This run uses the IHP SG13G2 PDK with a modified .lib file. The gates' delay, capacitance and power values were changed, so the results differ from those of the original IHP SG13G2. The other PDK files (.lef, .gds, wire RC) are unchanged.

**config.mk**
```make
export PLATFORM = ihp-sg13g2
export DESIGN_NAME = lbpe_psum_accumulator_flat
export DESIGN_NICKNAME = d
export VERILOG_FILES = /design/src/rtl/lbpe_pkg.sv /design/src/rtl/lbpe_psum_accumulator_if.sv /design/src/rtl/lbpe_acc_lane.sv /design/src/rtl/lbpe_psum_accumulator.sv /design/src/flat_wrapper.sv
export SDC_FILE = /design/constraint.sdc
export NUM_CORES = 2
export LEC_CHECK = 0
export BUFFER_PORTS_ARGS = -buffer_cell sg13g2_buf_2
export CAP_MARGIN = 20
export CORE_MARGIN = 20
export CORE_UTILIZATION = 65
export DETAILED_ROUTE_END_ITERATION = 10
export LIB_FILES = /design/modified/sg13g2_stdcell_typ_1p20V_25C.lib
export PLACE_DENSITY = 0.87
export SETUP_SLACK_MARGIN = 0.5
export SLEW_MARGIN = 30
export SYNTH_ARGS = -nofsm -noshare
export SYNTH_HDL_FRONTEND = slang
export SYNTH_SLANG_ARGS = --single-unit
```
**constraint.sdc**
```tcl
create_clock -name clk -period 41.2 [get_ports clk]
set_clock_uncertainty 0.05 [all_clocks]
set_input_delay 6.18 -clock clk [delete_from_list [all_inputs] [get_ports clk]]
set_output_delay 6.18 -clock clk [all_outputs]
set_load 0.01 [all_outputs]
```
**src/rtl/lbpe_pkg.sv**
```systemverilog
// Shared definitions for the LUT-based PE partial-sum accumulator.
// Contents: FSM state encoding, default datapath dimensions, signed
// saturation bounds for ACC_WIDTH and a config-legality helper.
package lbpe_pkg;

    localparam int NUM_LANES    = 4;
    localparam int PSUM_WIDTH   = 16;
    localparam int ACC_WIDTH    = 32;
    localparam int WEIGHT_WIDTH = 16;
    localparam int CNT_WIDTH    = 8;

    localparam logic signed [ACC_WIDTH-1:0] ACC_MAX = {1'b0, {(ACC_WIDTH-1){1'b1}}};
    localparam logic signed [ACC_WIDTH-1:0] ACC_MIN = {1'b1, {(ACC_WIDTH-1){1'b0}}};

    typedef enum logic [1:0] {
        ST_IDLE  = 2'd0,
        ST_ACCUM = 2'd1,
        ST_DONE  = 2'd2
    } state_t;

    // A run needs 1..WEIGHT_WIDTH beats per group and at least one group.
    function automatic logic cfg_legal(input logic [4:0] wbits, input logic [CNT_WIDTH-1:0] groups);
        return (wbits != 5'd0) && (int'(wbits) <= WEIGHT_WIDTH) && (groups != '0);
    endfunction

endpackage

```
**src/rtl/lbpe_psum_accumulator_if.sv**
```systemverilog
// Beat/result bus of the partial-sum accumulator.
// Handshake: a transfer happens on a rising clk edge where valid and ready
// are both high; the producer holds valid and data stable until then.
//   in_valid/in_ready/in_psum    : bit-serial partial-sum beats, lane0 in LSBs
//   out_valid/out_ready/out_acc  : accumulated result vector, lane0 in LSBs
// Modports: master = beat producer / result consumer, slave = accumulator.
interface lbpe_psum_accumulator_if;
    import lbpe_pkg::*;

    logic                              in_valid;
    logic                              in_ready;
    logic [NUM_LANES*PSUM_WIDTH-1:0]   in_psum;
    logic                              out_valid;
    logic                              out_ready;
    logic [NUM_LANES*ACC_WIDTH-1:0]    out_acc;

    modport master (
        output in_valid, in_psum, out_ready,
        input  in_ready, out_valid, out_acc
    );

    modport slave (
        input  in_valid, in_psum, out_ready,
        output in_ready, out_valid, out_acc
    );

endinterface

```
**src/rtl/lbpe_acc_lane.sv**
```systemverilog
// One lane of the accumulator: folds MSB-first bit-serial partial sums into
// a signed product sum (bitacc) and adds it into the group sum.
// Config macro: PSUM_SAT_EN -- group add saturates to signed ACC_WIDTH and
// reports it on sat_hit; otherwise the add wraps and sat_hit is 0.
// Ports:
//   clk, rst  clock, async active-high reset
//   clear     zero bitacc and sum (start of a run)
//   beat      accepted beat this cycle
//   first     beat is bit 0 of a group
//   negate    bit 0 carries negative weight (wbits > 1)
//   last      beat is the last bit of a group (sum is updated)
//   psum      signed partial sum for this lane
//   sum_next  sum including the current group's bitacc (combinational)
//   sat_hit   group add saturated (combinational)
module lbpe_acc_lane
    import lbpe_pkg::*;
(
    input  logic                         clk,
    input  logic                         rst,
    input  logic                         clear,
    input  logic                         beat,
    input  logic                         first,
    input  logic                         negate,
    input  logic                         last,
    input  logic signed [PSUM_WIDTH-1:0] psum,
    output logic signed [ACC_WIDTH-1:0]  sum_next,
    output logic                         sat_hit
);

    logic signed [ACC_WIDTH-1:0] bitacc;
    logic signed [ACC_WIDTH-1:0] sum;
    logic signed [ACC_WIDTH-1:0] psum_ext;
    logic signed [ACC_WIDTH-1:0] bitacc_next;

    assign psum_ext = {{(ACC_WIDTH-PSUM_WIDTH){psum[PSUM_WIDTH-1]}}, psum};

    // Bitacc shift always wraps; only the group add may saturate.
    always_comb begin
        bitacc_next = '0;
        if (first) begin
            bitacc_next = negate ? -psum_ext : psum_ext;
        end else begin
            bitacc_next = (bitacc <<< 1) + psum_ext;
        end
    end

`ifdef PSUM_SAT_EN
    logic signed [ACC_WIDTH:0] wide_sum;

    always_comb begin
        wide_sum = {sum[ACC_WIDTH-1], sum} + {bitacc_next[ACC_WIDTH-1], bitacc_next};
        sum_next = wide_sum[ACC_WIDTH-1:0];
        sat_hit  = 1'b0;
        // Sign of the extra bit disagreeing with the MSB means the sum left range.
        if (wide_sum[ACC_WIDTH] != wide_sum[ACC_WIDTH-1]) begin
            sat_hit  = 1'b1;
            sum_next = wide_sum[ACC_WIDTH] ? ACC_MIN : ACC_MAX;
        end
    end
`else
    assign sum_next = sum + bitacc_next;
    assign sat_hit  = 1'b0;
`endif

    always_ff @(posedge clk or posedge rst) begin
        if (rst) begin
            bitacc <= '0;
            sum    <= '0;
        end else if (clear) begin
            bitacc <= '0;
            sum    <= '0;
        end else if (beat) begin
            bitacc <= bitacc_next;
            if (last) begin
                sum <= sum_next;
            end
        end
    end

endmodule

```
**src/rtl/lbpe_psum_accumulator.sv**
```systemverilog
// Partial-sum accumulator for the LUT-based PE. Collects cfg_wbits beats per
// group over cfg_groups groups, then presents one accumulated vector.
// Config macro: PSUM_SAT_EN -- saturating group add with sticky ovf flag.
// Ports:
//   clk, rst              clock, async active-high reset
//   cfg_start             start pulse, cfg_wbits/cfg_groups sampled with it
//   cfg_wbits, cfg_groups run configuration
//   bus (slave)           beat input / result output handshake bus
//   busy                  high while a run is in progress or result pending
//   err_cfg               one-cycle pulse after an illegal cfg_start
//   ovf                   sticky saturation flag (0 without PSUM_SAT_EN)
//   dbg_state             current FSM state
module lbpe_psum_accumulator
    import lbpe_pkg::*;
(
    input  logic                 clk,
    input  logic                 rst,
    input  logic                 cfg_start,
    input  logic [4:0]           cfg_wbits,
    input  logic [CNT_WIDTH-1:0] cfg_groups,
    lbpe_psum_accumulator_if.slave bus,
    output logic                 busy,
    output logic                 err_cfg,
    output logic                 ovf,
    output state_t               dbg_state
);

    state_t                         state;
    logic [4:0]                     wbits_q;
    logic [CNT_WIDTH-1:0]           groups_q;
    logic [4:0]                     bit_cnt;
    logic [CNT_WIDTH-1:0]           grp_cnt;
    logic                           in_ready_q;
    logic                           out_valid_q;
    logic [NUM_LANES*ACC_WIDTH-1:0] out_acc_q;

    logic                           start_ok;
    logic                           beat;
    logic                           first_bit;
    logic                           last_bit;
    logic                           last_grp;
    logic [NUM_LANES*ACC_WIDTH-1:0] lane_sum;
    logic [NUM_LANES-1:0]           lane_sat;

    assign start_ok  = (state == ST_IDLE) && cfg_start && cfg_legal(cfg_wbits, cfg_groups);
    // in_ready_q is only ever high in ACCUM, so it also qualifies the state.
    assign beat      = bus.in_valid && in_ready_q;
    assign first_bit = (bit_cnt == 5'd0);
    assign last_bit  = (bit_cnt == wbits_q - 5'd1);
    assign last_grp  = (grp_cnt == groups_q - CNT_WIDTH'(1));

    for (genvar l = 0; l < NUM_LANES; l++) begin : g_lane
        lbpe_acc_lane u_lane (
            .clk      (clk),
            .rst      (rst),
            .clear    (start_ok),
            .beat     (beat),
            .first    (first_bit),
            .negate   (wbits_q != 5'd1),
            .last     (last_bit),
            .psum     (bus.in_psum[l*PSUM_WIDTH +: PSUM_WIDTH]),
            .sum_next (lane_sum[l*ACC_WIDTH +: ACC_WIDTH]),
            .sat_hit  (lane_sat[l])
        );
    end

    always_ff @(posedge clk or posedge rst) begin
        if (rst) begin
            state       <= ST_IDLE;
            wbits_q     <= '0;
            groups_q    <= '0;
            bit_cnt     <= '0;
            grp_cnt     <= '0;
            in_ready_q  <= 1'b0;
            out_valid_q <= 1'b0;
            out_acc_q   <= '0;
            busy        <= 1'b0;
            err_cfg     <= 1'b0;
            ovf         <= 1'b0;
        end else begin
            err_cfg <= 1'b0;
            case (state)
                ST_IDLE: begin
                    if (cfg_start) begin
                        if (start_ok) begin
                            wbits_q    <= cfg_wbits;
                            groups_q   <= cfg_groups;
                            bit_cnt    <= '0;
                            grp_cnt    <= '0;
                            ovf        <= 1'b0;
                            in_ready_q <= 1'b1;
                            busy       <= 1'b1;
                            state      <= ST_ACCUM;
                        end else begin
                            err_cfg <= 1'b1;
                        end
                    end
                end
                ST_ACCUM: begin
                    if (beat) begin
                        if (last_bit) begin
                            bit_cnt <= '0;
                            if (|lane_sat) begin
                                ovf <= 1'b1;
                            end
                            if (last_grp) begin
                                grp_cnt     <= '0;
                                out_acc_q   <= lane_sum;
                                out_valid_q <= 1'b1;
                                in_ready_q  <= 1'b0;
                                state       <= ST_DONE;
                            end else begin
                                grp_cnt <= grp_cnt + CNT_WIDTH'(1);
                            end
                        end else begin
                            bit_cnt <= bit_cnt + 5'd1;
                        end
                    end
                end
                ST_DONE: begin
                    if (bus.out_ready) begin
                        out_valid_q <= 1'b0;
                        busy        <= 1'b0;
                        state       <= ST_IDLE;
                    end
                end
                default: state <= ST_IDLE;
            endcase
        end
    end

    assign bus.in_ready  = in_ready_q;
    assign bus.out_valid = out_valid_q;
    assign bus.out_acc   = out_acc_q;
    assign dbg_state     = state;

endmodule

```
**src/flat_wrapper.sv**
```systemverilog
// flat-port wrapper written by rule: the top's interface ports become plain ports
module lbpe_psum_accumulator_flat import lbpe_pkg::*;
  (clk, rst, cfg_start, cfg_wbits, cfg_groups, busy, err_cfg, ovf, dbg_state, bus_in_valid, bus_in_psum, bus_out_ready, bus_in_ready, bus_out_valid, bus_out_acc);
  lbpe_psum_accumulator_if bus_i ();
  input  logic clk;
  input  logic rst;
  input  logic cfg_start;
  input  logic [4:0] cfg_wbits;
  input  logic [CNT_WIDTH-1:0] cfg_groups;
  output logic busy;
  output logic err_cfg;
  output logic ovf;
  output state_t dbg_state;
  input wire logic [$bits(bus_i.in_valid)-1:0] bus_in_valid;
  input wire logic [$bits(bus_i.in_psum)-1:0] bus_in_psum;
  input wire logic [$bits(bus_i.out_ready)-1:0] bus_out_ready;
  output wire logic [$bits(bus_i.in_ready)-1:0] bus_in_ready;
  output wire logic [$bits(bus_i.out_valid)-1:0] bus_out_valid;
  output wire logic [$bits(bus_i.out_acc)-1:0] bus_out_acc;
  assign bus_i.in_valid = bus_in_valid;
  assign bus_i.in_psum = bus_in_psum;
  assign bus_i.out_ready = bus_out_ready;
  assign bus_in_ready = bus_i.in_ready;
  assign bus_out_valid = bus_i.out_valid;
  assign bus_out_acc = bus_i.out_acc;
  lbpe_psum_accumulator u_core (.clk(clk), .rst(rst), .cfg_start(cfg_start), .cfg_wbits(cfg_wbits), .cfg_groups(cfg_groups), .bus(bus_i), .busy(busy), .err_cfg(err_cfg), .ovf(ovf), .dbg_state(dbg_state));
endmodule
```
**ihp-sg13g2_excerpts/config.mk**
```make
# Excerpt of ihp-sg13g2/config.mk
# The design's config.mk overrides what is set with ?=.
export DONT_USE_CELLS += \
sg13g2_lgcp_1 \
sg13g2_sighold \
sg13g2_slgcp_1 \
sg13g2_dfrbp_2
export CORE_MARGIN ?= 17.5
export PLACE_DENSITY ?= 0.65
export MIN_ROUTING_LAYER    ?= Metal2
export MAX_ROUTING_LAYER    ?= Metal5
```
**ihp-sg13g2_excerpts/tech.lef**
```lef
# Excerpt of ihp-sg13g2/lef/sg13g2_tech.lef
LAYER Metal2
  TYPE ROUTING ;
  DIRECTION VERTICAL ;
  PITCH 0.48 ;
  WIDTH 0.20 ;
END Metal2
LAYER Metal3
  TYPE ROUTING ;
  DIRECTION HORIZONTAL ;
  PITCH 0.42 ;
  WIDTH 0.20 ;
END Metal3
LAYER Metal4
  TYPE ROUTING ;
  DIRECTION VERTICAL ;
  PITCH 0.48 ;
  WIDTH 0.20 ;
END Metal4
LAYER Metal5
  TYPE ROUTING ;
  DIRECTION HORIZONTAL ;
  PITCH 0.42 ;
  WIDTH 0.20 ;
END Metal5
# Excerpt of ihp-sg13g2/lef/sg13g2_stdcell.lef
SITE CoreSite
  CLASS CORE ;
  SIZE 0.48 BY 3.78 ;
END CoreSite
```
**ihp-sg13g2_excerpts/setRC.tcl**
```tcl
# Excerpt of ihp-sg13g2/setRC.tcl
# Resistance in kohm and capacitance in pF, per um of wire. Final timing uses extracted values instead.
set_layer_rc -layer Metal2 -resistance 2.53519E-03 -capacitance 1.69121E-04
set_layer_rc -layer Metal3 -resistance 1.54329E-03 -capacitance 1.82832E-04
set_layer_rc -layer Metal4 -resistance 6.31424E-04 -capacitance 1.66454E-04
set_layer_rc -layer Metal5 -resistance 6.84051E-04 -capacitance 8.57431E-05
set_wire_rc -signal -resistance 2.07259E-03 -capacitance 1.73072E-04
set_wire_rc -clock -resistance 2.48603E-03 -capacitance 1.44812E-04
```
**ihp-sg13g2_excerpts/modified/cells.lib**
```liberty
/* modified .lib (not the original values) */
/* Excerpt of the modified library that the flow read. It holds, for a selection of cell families,
   the type with the most total area after synthesis. It also covers part of the worst setup path
   after synthesis. Delay tables are given for some arcs of that path, cut to the rows and columns
   near its slews and loads. Where several tables fit an arc's edges, the slowest sets its delay;
   tables that set no delay on this path are left out. Further tables are examples, with their first
   few index points only. Everything else is left out. */
/* /design/modified/sg13g2_stdcell_typ_1p20V_25C.lib (modified) */
library (sg13g2_stdcell_typ_1p20V_25C) {
  delay_model : table_lookup;
  capacitive_load_unit (1,pf);
  leakage_power_unit : "1pW";
  time_unit : "1ns";
  voltage_unit : "1V";
  nom_voltage : 1.2;
  power_lut_template (POWER_7x7ds1) {
    variable_1 : input_transition_time;
    variable_2 : total_output_net_capacitance;
  }
  lu_table_template (TIMING_DELAY_7x7ds1) {
    variable_1 : input_net_transition;
    variable_2 : total_output_net_capacitance;
  }
  power_lut_template (passive_POWER_7x1ds1) {
    variable_1 : input_transition_time;
  }
  cell (sg13g2_a21oi_1) {
    area : 9.072;
    cell_leakage_power : 140.807;
    pin (Y) {
      direction : "output";
      function : "!((A1*A2)+B1)";
    }
    pin (A1) {
      direction : "input";
      capacitance : 0.00235086;
    }
    pin (A2) {
      direction : "input";
      capacitance : 0.0023786;
    }
    pin (B1) {
      direction : "input";
      capacitance : 0.00224507;
    }
  }
  cell (sg13g2_a221oi_1) {
    area : 14.5152;
    pin (Y) {
      direction : "output";
      function : "!((A1*A2)+(B1*B2)+C1)";
      timing () {
        related_pin : "B2";
        timing_sense : negative_unate;
        timing_type : combinational;
        when : "(A1 * !A2 * B1 * !C1)";
        cell_rise (TIMING_DELAY_7x7ds1) {
          index_1 ("0.0186, 0.0966, 0.174");
          index_2 ("0.001, 0.0234, 0.039");
          values ( \
            "0.167444, 0.478764, 0.692879", \
            "0.212577, 0.52664, 0.741275", \
            "0.245683, 0.568372, 0.783267" \
          );
        }
      }
    }
    pin (A1) {
      direction : "input";
      capacitance : 0.00231391;
    }
    pin (A2) {
      direction : "input";
      capacitance : 0.00234193;
    }
    pin (B1) {
      direction : "input";
      capacitance : 0.00228113;
    }
    pin (B2) {
      direction : "input";
      capacitance : 0.00235606;
    }
    pin (C1) {
      direction : "input";
      capacitance : 0.0022276;
    }
  }
  cell (sg13g2_and2_1) {
    area : 9.072;
    cell_leakage_power : 148.619;
    pin (X) {
      direction : "output";
      function : "(A*B)";
      timing () {
        related_pin : "B";
        timing_sense : positive_unate;
        timing_type : combinational;
        cell_fall (TIMING_DELAY_7x7ds1) {
          index_1 ("0.0186, 0.0966, 0.174");
          index_2 ("0.001, 0.0234, 0.039");
          values ( \
            "0.0841794, 0.161612, 0.209635", \
            "0.133391, 0.212373, 0.260593", \
            "0.165581, 0.24641, 0.294794" \
          );
        }
      }
    }
    pin (A) {
      direction : "input";
      capacitance : 0.00216118;
    }
    pin (B) {
      direction : "input";
      capacitance : 0.0021557;
    }
  }
  cell (sg13g2_buf_1) {
    area : 7.2576;
    cell_leakage_power : 201.88;
    pin (X) {
      direction : "output";
      function : "A";
    }
    pin (A) {
      direction : "input";
      capacitance : 0.00183335;
    }
  }
  cell (sg13g2_buf_16) {
    area : 45.36;
    pin (X) {
      direction : "output";
      function : "A";
      timing () {
        related_pin : "A";
        timing_sense : positive_unate;
        timing_type : combinational;
        cell_fall (TIMING_DELAY_7x7ds1) {
          index_1 ("0.0186, 0.0966");
          index_2 ("0.001, 0.3744");
          values ( \
            "0.0902657, 0.185271", \
            "0.143225, 0.24008" \
          );
        }
      }
    }
    pin (A) {
      direction : "input";
      capacitance : 0.0138104;
    }
  }
  cell (sg13g2_dfrbpq_1) {
    area : 48.9888;
    cell_leakage_power : 765.774;
    pin (Q) {
      direction : "output";
      function : "IQ";
      timing () {
        related_pin : "CLK";
        timing_sense : non_unate;
        timing_type : rising_edge;
        cell_rise (TIMING_DELAY_7x7ds1) {
          index_1 ("0.0186, 0.0966, 0.174");
          index_2 ("0.001, 0.0234, 0.039");
          values ( \
            "0.162564, 0.230418, 0.275467", \
            "0.201638, 0.27009, 0.315259", \
            "0.228334, 0.29666, 0.341818" \
          );
        }
      }
    }
    pin (CLK) {
      direction : "input";
      capacitance : 0.0025758;
      internal_power () {
        rise_power (passive_POWER_7x1ds1) {
          index_1 ("0.0186, 0.0966, 0.174");
          values ( \
            "0.0187796, 0.0181228, 0.0181677" \
          );
        }
      }
    }
    pin (D) {
      direction : "input";
      capacitance : 0.00132025;
    }
    pin (RESET_B) {
      direction : "input";
      capacitance : 0.00473059;
    }
    ff (IQ,IQN) {
      clear : "RESET_B'";
      clocked_on : "CLK";
      next_state : "D";
    }
  }
  cell (sg13g2_inv_1) {
    area : 5.4432;
    cell_leakage_power : 141.757;
    pin (Y) {
      direction : "output";
      function : "!(A)";
      timing () {
        related_pin : "A";
        timing_sense : negative_unate;
        timing_type : combinational;
        cell_rise (TIMING_DELAY_7x7ds1) {
          index_1 ("0.0186, 0.0966, 0.174");
          index_2 ("0.001, 0.0234");
          values ( \
            "0.0366052, 0.151116", \
            "0.0709035, 0.226735", \
            "0.0880376, 0.286633" \
          );
        }
      }
    }
    pin (A) {
      direction : "input";
      capacitance : 0.00309685;
    }
  }
  cell (sg13g2_mux2_1) {
    area : 18.144;
    cell_leakage_power : 315.314;
    pin (X) {
      direction : "output";
      function : "(!S*A0)+(S*A1)";
      timing () {
        related_pin : "S";
        timing_sense : negative_unate;
        timing_type : combinational;
        when : "(A0 * !A1)";
        cell_fall (TIMING_DELAY_7x7ds1) {
          index_1 ("0.0186, 0.0966");
          index_2 ("0.001, 0.0234");
          values ( \
            "0.177417, 0.261996", \
            "0.22015, 0.304636" \
          );
        }
      }
    }
    pin (A0) {
      direction : "input";
      capacitance : 0.00219663;
    }
    pin (A1) {
      direction : "input";
      capacitance : 0.00227884;
    }
    pin (S) {
      direction : "input";
      capacitance : 0.00398974;
    }
  }
  cell (sg13g2_nand2_1) {
    area : 7.2576;
    cell_leakage_power : 179.553;
    pin (Y) {
      direction : "output";
      function : "!(A*B)";
    }
    pin (A) {
      direction : "input";
      capacitance : 0.0031168;
    }
    pin (B) {
      direction : "input";
      capacitance : 0.00321637;
    }
  }
  cell (sg13g2_nand4_1) {
    area : 10.8864;
    pin (Y) {
      direction : "output";
      function : "!(A*B*C*D)";
      timing () {
        related_pin : "D";
        timing_sense : negative_unate;
        timing_type : combinational;
        cell_fall (TIMING_DELAY_7x7ds1) {
          index_1 ("0.0186, 0.0966, 0.174");
          index_2 ("0.001, 0.0234, 0.039");
          values ( \
            "0.126094, 0.396553, 0.582827", \
            "0.165367, 0.440777, 0.6276", \
            "0.19228, 0.476423, 0.664064" \
          );
        }
      }
    }
    pin (A) {
      direction : "input";
      capacitance : 0.00310071;
    }
    pin (B) {
      direction : "input";
      capacitance : 0.00325117;
    }
    pin (C) {
      direction : "input";
      capacitance : 0.0032714;
    }
    pin (D) {
      direction : "input";
      capacitance : 0.00323929;
    }
  }
  cell (sg13g2_nor2_1) {
    area : 7.2576;
    cell_leakage_power : 114.434;
    pin (Y) {
      direction : "output";
      function : "!(A+B)";
      timing () {
        related_pin : "A";
        timing_sense : negative_unate;
        timing_type : combinational;
        cell_rise (TIMING_DELAY_7x7ds1) {
          index_1 ("0.0186, 0.0966, 0.174");
          index_2 ("0.001, 0.0234");
          values ( \
            "0.0432063, 0.178105", \
            "0.0675789, 0.210161", \
            "0.080822, 0.238132" \
          );
        }
      }
      internal_power () {
        related_pin : "B";
        rise_power (POWER_7x7ds1) {
          index_1 ("0.0186, 0.0966");
          index_2 ("0.001, 0.0234, 0.039");
          values ( \
            "0.00227585, 0.00270153, 0.00270408", \
            "0.00219086, 0.00244346, 0.00247965" \
          );
        }
      }
    }
    pin (A) {
      direction : "input";
      capacitance : 0.00304068;
    }
    pin (B) {
      direction : "input";
      capacitance : 0.00291906;
    }
  }
  cell (sg13g2_o21ai_1) {
    area : 9.072;
    cell_leakage_power : 227.952;
    pin (Y) {
      direction : "output";
      function : "!((A1+A2)*B1)";
      timing () {
        related_pin : "A1";
        timing_sense : negative_unate;
        timing_type : combinational;
        cell_rise (TIMING_DELAY_7x7ds1) {
          index_1 ("0.0186, 0.0966, 0.174");
          index_2 ("0.001, 0.0234, 0.039");
          values ( \
            "0.070852, 0.237045, 0.350843", \
            "0.101069, 0.271394, 0.385492", \
            "0.120717, 0.300791, 0.415307" \
          );
        }
      }
    }
    pin (A1) {
      direction : "input";
      capacitance : 0.00296696;
    }
    pin (A2) {
      direction : "input";
      capacitance : 0.00293973;
    }
    pin (B1) {
      direction : "input";
      capacitance : 0.00282447;
    }
  }
  cell (sg13g2_or4_1) {
    area : 14.5152;
    cell_leakage_power : 280.486;
    pin (X) {
      direction : "output";
      function : "(A+B+C+D)";
      timing () {
        related_pin : "A";
        timing_sense : positive_unate;
        timing_type : combinational;
        cell_fall (TIMING_DELAY_7x7ds1) {
          index_1 ("0.0186, 0.0966, 0.174");
          index_2 ("0.001, 0.0234");
          values ( \
            "0.337248, 0.494659", \
            "0.384643, 0.542015", \
            "0.418832, 0.577338" \
          );
        }
      }
    }
    pin (A) {
      direction : "input";
      capacitance : 0.00238082;
    }
    pin (B) {
      direction : "input";
      capacitance : 0.00229738;
    }
    pin (C) {
      direction : "input";
      capacitance : 0.00226724;
    }
    pin (D) {
      direction : "input";
      capacitance : 0.00219171;
    }
  }
  cell (sg13g2_tielo) {
    area : 7.2576;
    cell_leakage_power : 71.153;
    pin (L_LO) {
      direction : "output";
      function : "0";
    }
  }
  cell (sg13g2_xnor2_1) {
    area : 14.5152;
    cell_leakage_power : 315.523;
    pin (Y) {
      direction : "output";
      function : "!(A^B)";
      internal_power () {
        related_pin : "B";
        rise_power (POWER_7x7ds1) {
          index_1 ("0.0186, 0.0966");
          index_2 ("0.001, 0.0234, 0.039");
          values ( \
            "0.00795466, 0.0079216, 0.00774113", \
            "0.00761747, 0.00777512, 0.00773681" \
          );
        }
      }
    }
    pin (A) {
      direction : "input";
      capacitance : 0.00511583;
    }
    pin (B) {
      direction : "input";
      capacitance : 0.00463036;
    }
  }
  cell (sg13g2_xor2_1) {
    area : 14.5152;
    pin (X) {
      direction : "output";
      function : "(A^B)";
      timing () {
        related_pin : "A";
        timing_sense : non_unate;
        timing_type : combinational;
        cell_fall (TIMING_DELAY_7x7ds1) {
          index_1 ("0.0186, 0.0966");
          index_2 ("0.001, 0.0234");
          values ( \
            "0.052217, 0.163967", \
            "0.0864993, 0.208106" \
          );
        }
      }
    }
    pin (A) {
      direction : "input";
      capacitance : 0.0052282;
    }
    pin (B) {
      direction : "input";
      capacitance : 0.00467341;
    }
  }
}
```
The following results are with the modified .lib, not the original.
# --- The excerpt's cells in the synthesized netlist ---
synth_cells_by_type:
  columns: ["cell_type", "count", "area_um2"]
  rows:
  - ["dfrbpq_1", 412, 20183.4]
  - ["xnor2_1", 332, 4819.0]
  - ["nor2_1", 609, 4419.9]
  - ["nand2_1", 521, 3781.2]
  - ["o21ai_1", 410, 3719.5]
  - ["buf_1", 416, 3019.2]
  - ["a21oi_1", 300, 2721.6]
  - ["xor2_1", 136, 1974.1]
  - ["a221oi_1", 82, 1190.2]
  - ["mux2_1", 64, 1161.2]
  - ["and2_1", 110, 997.9]
  - ["inv_1", 169, 919.9]
  - ["nand4_1", 74, 805.6]
  - ["or4_1", 43, 624.2]
  - ["buf_16", 5, 226.8]
  - ["tielo", 1, 7.3]
  - ["types not in the excerpt (28)", 1327, 15032.8]
  - ["all cells", 5011, 65603.8]

# --- Worst setup path after synthesis, arc by arc ---
# No wires, ideal clock.
synth_path_start:
  path_type: "input port to flip-flop"
  input_arrival_ns: 6.1800
synth_arcs:
  columns: ["cell_type", "pins", "edge_in_out", "input_transition_ns", "fanout", "load_pF", "arc_delay_ns", "t_out_ns"]
  rows:
  - ["buf_16", "A to X", "fall to fall", 0.0000, 8, 0.0247, 0.0836, 6.2636]
  - ["or2_2", "B to X", "fall to fall", 0.0286, 1, 0.0068, 0.2328, 6.4964]
  - ["buf_8", "A to X", "fall to fall", 0.0703, 8, 0.0175, 0.1338, 6.6302]
  - ["and2_1", "B to X", "fall to fall", 0.0343, 1, 0.0068, 0.1143, 6.7445]
  - ["buf_8", "A to X", "fall to fall", 0.0446, 3, 0.0068, 0.1108, 6.8553]
  - ["a21o_1", "A2 to X", "fall to fall", 0.0275, 1, 0.0068, 0.1886, 7.0439]
  - ["buf_8", "A to X", "fall to fall", 0.0605, 7, 0.0202, 0.1284, 7.1724]
  - ["a221oi_1", "B2 to Y", "fall to rise", 0.0351, 2, 0.0053, 0.2364, 7.4088]
  - ["or2_1", "B to X", "rise to rise", 0.2113, 1, 0.0070, 0.2412, 7.6500]
  - ["buf_8", "A to X", "rise to rise", 0.0818, 3, 0.0100, 0.1288, 7.7788]
  - ["xor2_1", "A to X", "rise to fall", 0.0311, 3, 0.0100, 0.1035, 7.8823]
  - ["a221oi_1", "B1 to Y", "fall to rise", 0.1076, 2, 0.0082, 0.2971, 8.1794]
  - ["[... 11 more ...]", null, null, null, null, null, null, null]
  - ["and4_1", "B to X", "fall to fall", 0.0568, 1, 0.0068, 0.1405, 10.0768]
  - ["buf_8", "A to X", "fall to fall", 0.0492, 3, 0.0077, 0.1144, 10.1912]
  - ["a21o_2", "B1 to X", "fall to fall", 0.0282, 1, 0.0068, 0.2024, 10.3936]
  - ["buf_8", "A to X", "fall to fall", 0.0571, 8, 0.0234, 0.1278, 10.5214]
  - ["nand4_1", "A to Y", "fall to rise", 0.0366, 1, 0.0034, 0.0612, 10.5826]
  - ["nand4_1", "D to Y", "rise to fall", 0.0682, 1, 0.0068, 0.2222, 10.8048]
  - ["buf_8", "A to X", "fall to fall", 0.1755, 5, 0.0145, 0.1863, 10.9910]
  - ["or4_1", "A to X", "fall to fall", 0.0395, 1, 0.0029, 0.3631, 11.3541]
  - ["buf_4", "A to X", "fall to fall", 0.0758, 3, 0.0071, 0.1347, 11.4888]
  - ["a221oi_1", "A2 to Y", "fall to rise", 0.0327, 1, 0.0024, 0.2125, 11.7013]
  - ["or3_1", "B to X", "rise to rise", 0.1682, 1, 0.0040, 0.2422, 11.9435]
  - ["mux2_1", "S to X", "rise to fall", 0.0595, 1, 0.0013, 0.2011, 12.1446]
synth_capture:
  arrival_ns: 12.1446
  required_ns: 41.0203
  slack_ns: 28.8757

The following results are with the modified .lib, not the original.
==> impl_results.rst <==
.. list-table::
   :header-rows: 1

   * - Metric
     - Value
   * - Max Root-Sink Buffers
     - 3
   * - Antenna fix cells
     - 0
   * - First-pass GRT wire length
     - 203 mm
   * - Count of input and output buffers
     - 215
   * - Maximum fanout along the worst path
     - 8
   * - Number of max-fanout violations in the final report
     - 0
   * - Synthesis-to-layout area growth
     - -0.431%
   * - Count of hold buffers inserted by post-cts repair
     - 0
   * - Cell at the slowest stage of the critical path
     - or4_1
   * - Type of origin of the critical path
     - primary input
   * - Count of filler cells inserted in the layout
     - 5074
   * - Setup TNS Final
     - 0 ps
   * - Post-synth top flop
     - dfrbpq_1
   * - Die Wd
     - 358 µm
   * - Height of the die
     - 358 µm
   * - Ratio of cells with drive above 1 in the final layout
     - 0.0695
   * - Boundary pin count
     - 217
   * - Net count of the finished layout
     - 4988
   * - Count of unresolved DRC violations after routing
     - 0
   * - Vias in the first global route
     - 31300
   * - Most repeated cell in the gate-level netlist after synthesis
     - nor2_1
   * - Clock root buffer
     - buf_16
   * - Power per cell area
     - 43.0 nW/µm²
   * - Placeable core area
     - 99500 µm²
   * - Combined area of the multi-input logic cells
     - 36600 µm²
   * - Total via count in the routed design
     - 33000
   * - Clock Sink Count
     - 412
   * - RD Place Congestion
     - 0.524
   * - Most common cell on crit path
     - a21o_1
   * - Lkg Pwr
     - 3410 nW
   * - Detail Placement HPWL
     - 101 mm
   * - Initial standard-cell utilization of the core
     - 0.659
   * - Number of endpoints with negative hold slack in the final report
     - 0
   * - Hold Crit Class
     - flip-flop to flip-flop
   * - Detailed-router iteration count before antenna repair
     - 7
   * - Warnings from Yosys
     - 1
   * - Total routed wirelength
     - 129 mm
   * - Clock input transition at the sequential cells of the worst setup and hold paths
     - 40 ps
   * - Dominant cell type by area after synthesis
     - dfrbpq_1
   * - RSZ-0062 raised after global routing
     - no
   * - Initial antenna violation count
     - 0
   * - Final critical path time including I/O delays and setup
     - 12680 ps
   * - # resized after CTS
     - 0
   * - Number of CTS-inserted buffers
     - 61
   * - Setup-violating endpoint count in the final report
     - 0
   * - Count of unique library cells instantiated by Yosys
     - 44
   * - Highest ir drop seen on vdd
     - 0.00169 V
   * - Area taken by flip-flops and latches
     - 20200 µm²
   * - Cell area after synthesis
     - 65600 µm²
   * - Metal3 Wirelength
     - 58.8 mm
   * - Max-cap check violation count
     - 0
   * - Worst endpoint data arrival time
     - 12940 ps
   * - Post-detailed-route wirelength per cell
     - 26.2 µm
   * - Number of rows created at floorplan
     - 83
   * - Wire length on Metal4
     - 6.18 mm
   * - Final-report max-slew violation count
     - 0
   * - Area fraction of the dominant cell type after synthesis
     - 0.308
   * - Number of setup buffers added after CTS
     - 0
   * - Critical path's largest stage delay
     - 550 ps
   * - Routed length on Metal2
     - 63.8 mm
   * - Actual slew at the worst max-slew pin
     - 746 ps
   * - Final clock period utilization by the worst path
     - 0.308
   * - Synth Net Count
     - 5093
   * - Max transition margin
     - 0.702
   * - Average via count per standard cell
     - 6.73
   * - TritonCTS clock tree
     - done
   * - Top area cells in the synthesized netlist
     - dfrbpq_1 (31%), xnor2_1 (7.3%), nor2_1 (6.7%)
   * - Number of standard cells in the final layout excluding fillers
     - 4909
   * - Sequential share of the synthesized area
     - 0.308
   * - Most instantiated cells after synthesis
     - nor2_1 (609), nand2_1 (521), buf_1 (416)
   * - Critical path capture point type
     - flip-flop
   * - Deepest level of the CTS H-tree
     - 3
   * - Worst EP required
     - 41460 ps
   * - Final antenna-violating net count
     - 0
   * - Critical path type
     - primary input to flip-flop
   * - Count of state elements after synthesis
     - 412
   * - Peak Freq
     - 78.9 MHz
   * - # Taps
     - 0
   * - Gate count after technology mapping
     - 5011
   * - Placed cell count
     - 4843
   * - Largest net degree at the start of global routing
     - 9
   * - Total overflow reported by the global router
     - 0
   * - Worst-skew pair later-pin latency
     - 440 ps
   * - Status
     - finished clean
   * - Iter 0 DRT Violations
     - 2339
   * - Post-Syn Area per Cell
     - 13.1 µm²
   * - Gr usage total
     - 0.128
   * - Area of the die
     - 128000 µm²
per-stage QoR:
stage,hold slack (ps),area [µm²],setup slack (ps),utilization,total power [mW]
2_1_floorplan,258,65600,23240,-,2.41
3_3_place_gp,250,62400,28490,0.627,2.40
3_5_place_dp,255,62400,28310,0.627,2.44
4_1_cts,265,65300,28760,0.656,2.79
5_1_grt,284,65300,28040,0.656,2.95
6_report,260,65300,28520,0.656,2.81
cell families (layout without fill, tap and decap cells):
kind of cell           after synthesis  count (layout)  synth area share
other                                1               1          0.000111
AND/OR/NAND/NOR                   2164            2164             0.287
AO/OA/AOI/OAI                      974             974             0.150
buffers and inverters              928             826             0.135
flip-flops                         412             412             0.308
multiplexers                        64              64            0.0177
XOR/XNOR                           468             468             0.104
layer usage:
metal	up-vias	part of all wire	GRT usage
Metal1	16700	-	-
Metal5	-	0.00050	0
Metal2	15100	0.50	0.308
Metal3	1270	0.46	0.210
Metal4	15	0.048	0.00186
power by group:
part | internal (mW) | switching (mW)
clock | 0.235 | 0.114
combinational | 0.529 | 0.621
sequential | 1.21 | 0.0990
cell usage in the layout (no fill, tap or decap), drive strengths merged, types with 87 or more instances in the layout:
cell	instances
xnor2	332
a21oi	313
buf	648
nor3	206
and2	110
dfrbpq	412
o21ai	410
nor2	613
nand3	187
a21o	87
inv	178
xor2	136
nand2	535
worst max-delay path: cells and delay by family:
kind / cells / cell delay [ps]
AND/OR/NAND/NOR: 11 / 2820
XOR/XNOR: 1 / 170
multiplexers: 1 / 210
AO/OA/AOI/OAI: 11 / 3230
buffers and inverters: 2 / 310
area by class of cell:
class,instances,share of cell area
tie,1,0.000111
multi-input combinational,3670,0.560
clock buffer,65,0.0451
inverter,177,0.0150
sequential,412,0.309
timing repair buffer,583,0.0707
clock inverter,1,0.000167
path summary, 6_finish.rpt:
| path | startpoint | to | slack, ps | cells past startpoint |
|---|---|---|---|---|
| worst max-delay path | bus_in_psum[49] | u_core.g_lane[3].u_lane.sum[30]$_DFFE_PP0P_ | 28520 | 26 |
| worst min-delay path | u_core.bus.out_acc[74]$_DFFE_PP0P_ | u_core.bus.out_acc[74]$_DFFE_PP0P_ | 260 | 2 |
| worst max register to register | u_core.bit_cnt[2]$_DFFE_PP0P_ | u_core.g_lane[3].u_lane.sum[30]$_DFFE_PP0P_ | 33360 | 26 |
| worst min register to register | u_core.bus.out_acc[74]$_DFFE_PP0P_ | u_core.bus.out_acc[74]$_DFFE_PP0P_ | 260 | 2 |
| max in group asynchronous | rst | u_core.bus.out_acc[108]$_DFFE_PP0P_ | 32100 | 10 |
| min in group asynchronous | rst | u_core.g_lane[0].u_lane.bitacc[16]$_DFFE_PP0P_ | 6500 | 3 |
state kept, by name, indices dropped and copies added (netlist names):
name	cells
u_core.dbg_state	2
u_core.bus.in_ready	1
u_core.bit_cnt	5
u_core.bus.out_acc	128
u_core.g_lane.u_lane.sum	128
u_core.groups_q	8
u_core.bus.out_valid	1
u_core.wbits_q	5
u_core.busy	1
u_core.grp_cnt	8
u_core.g_lane.u_lane.bitacc	124
u_core.err_cfg	1
(Power assumes the default switching activity.)
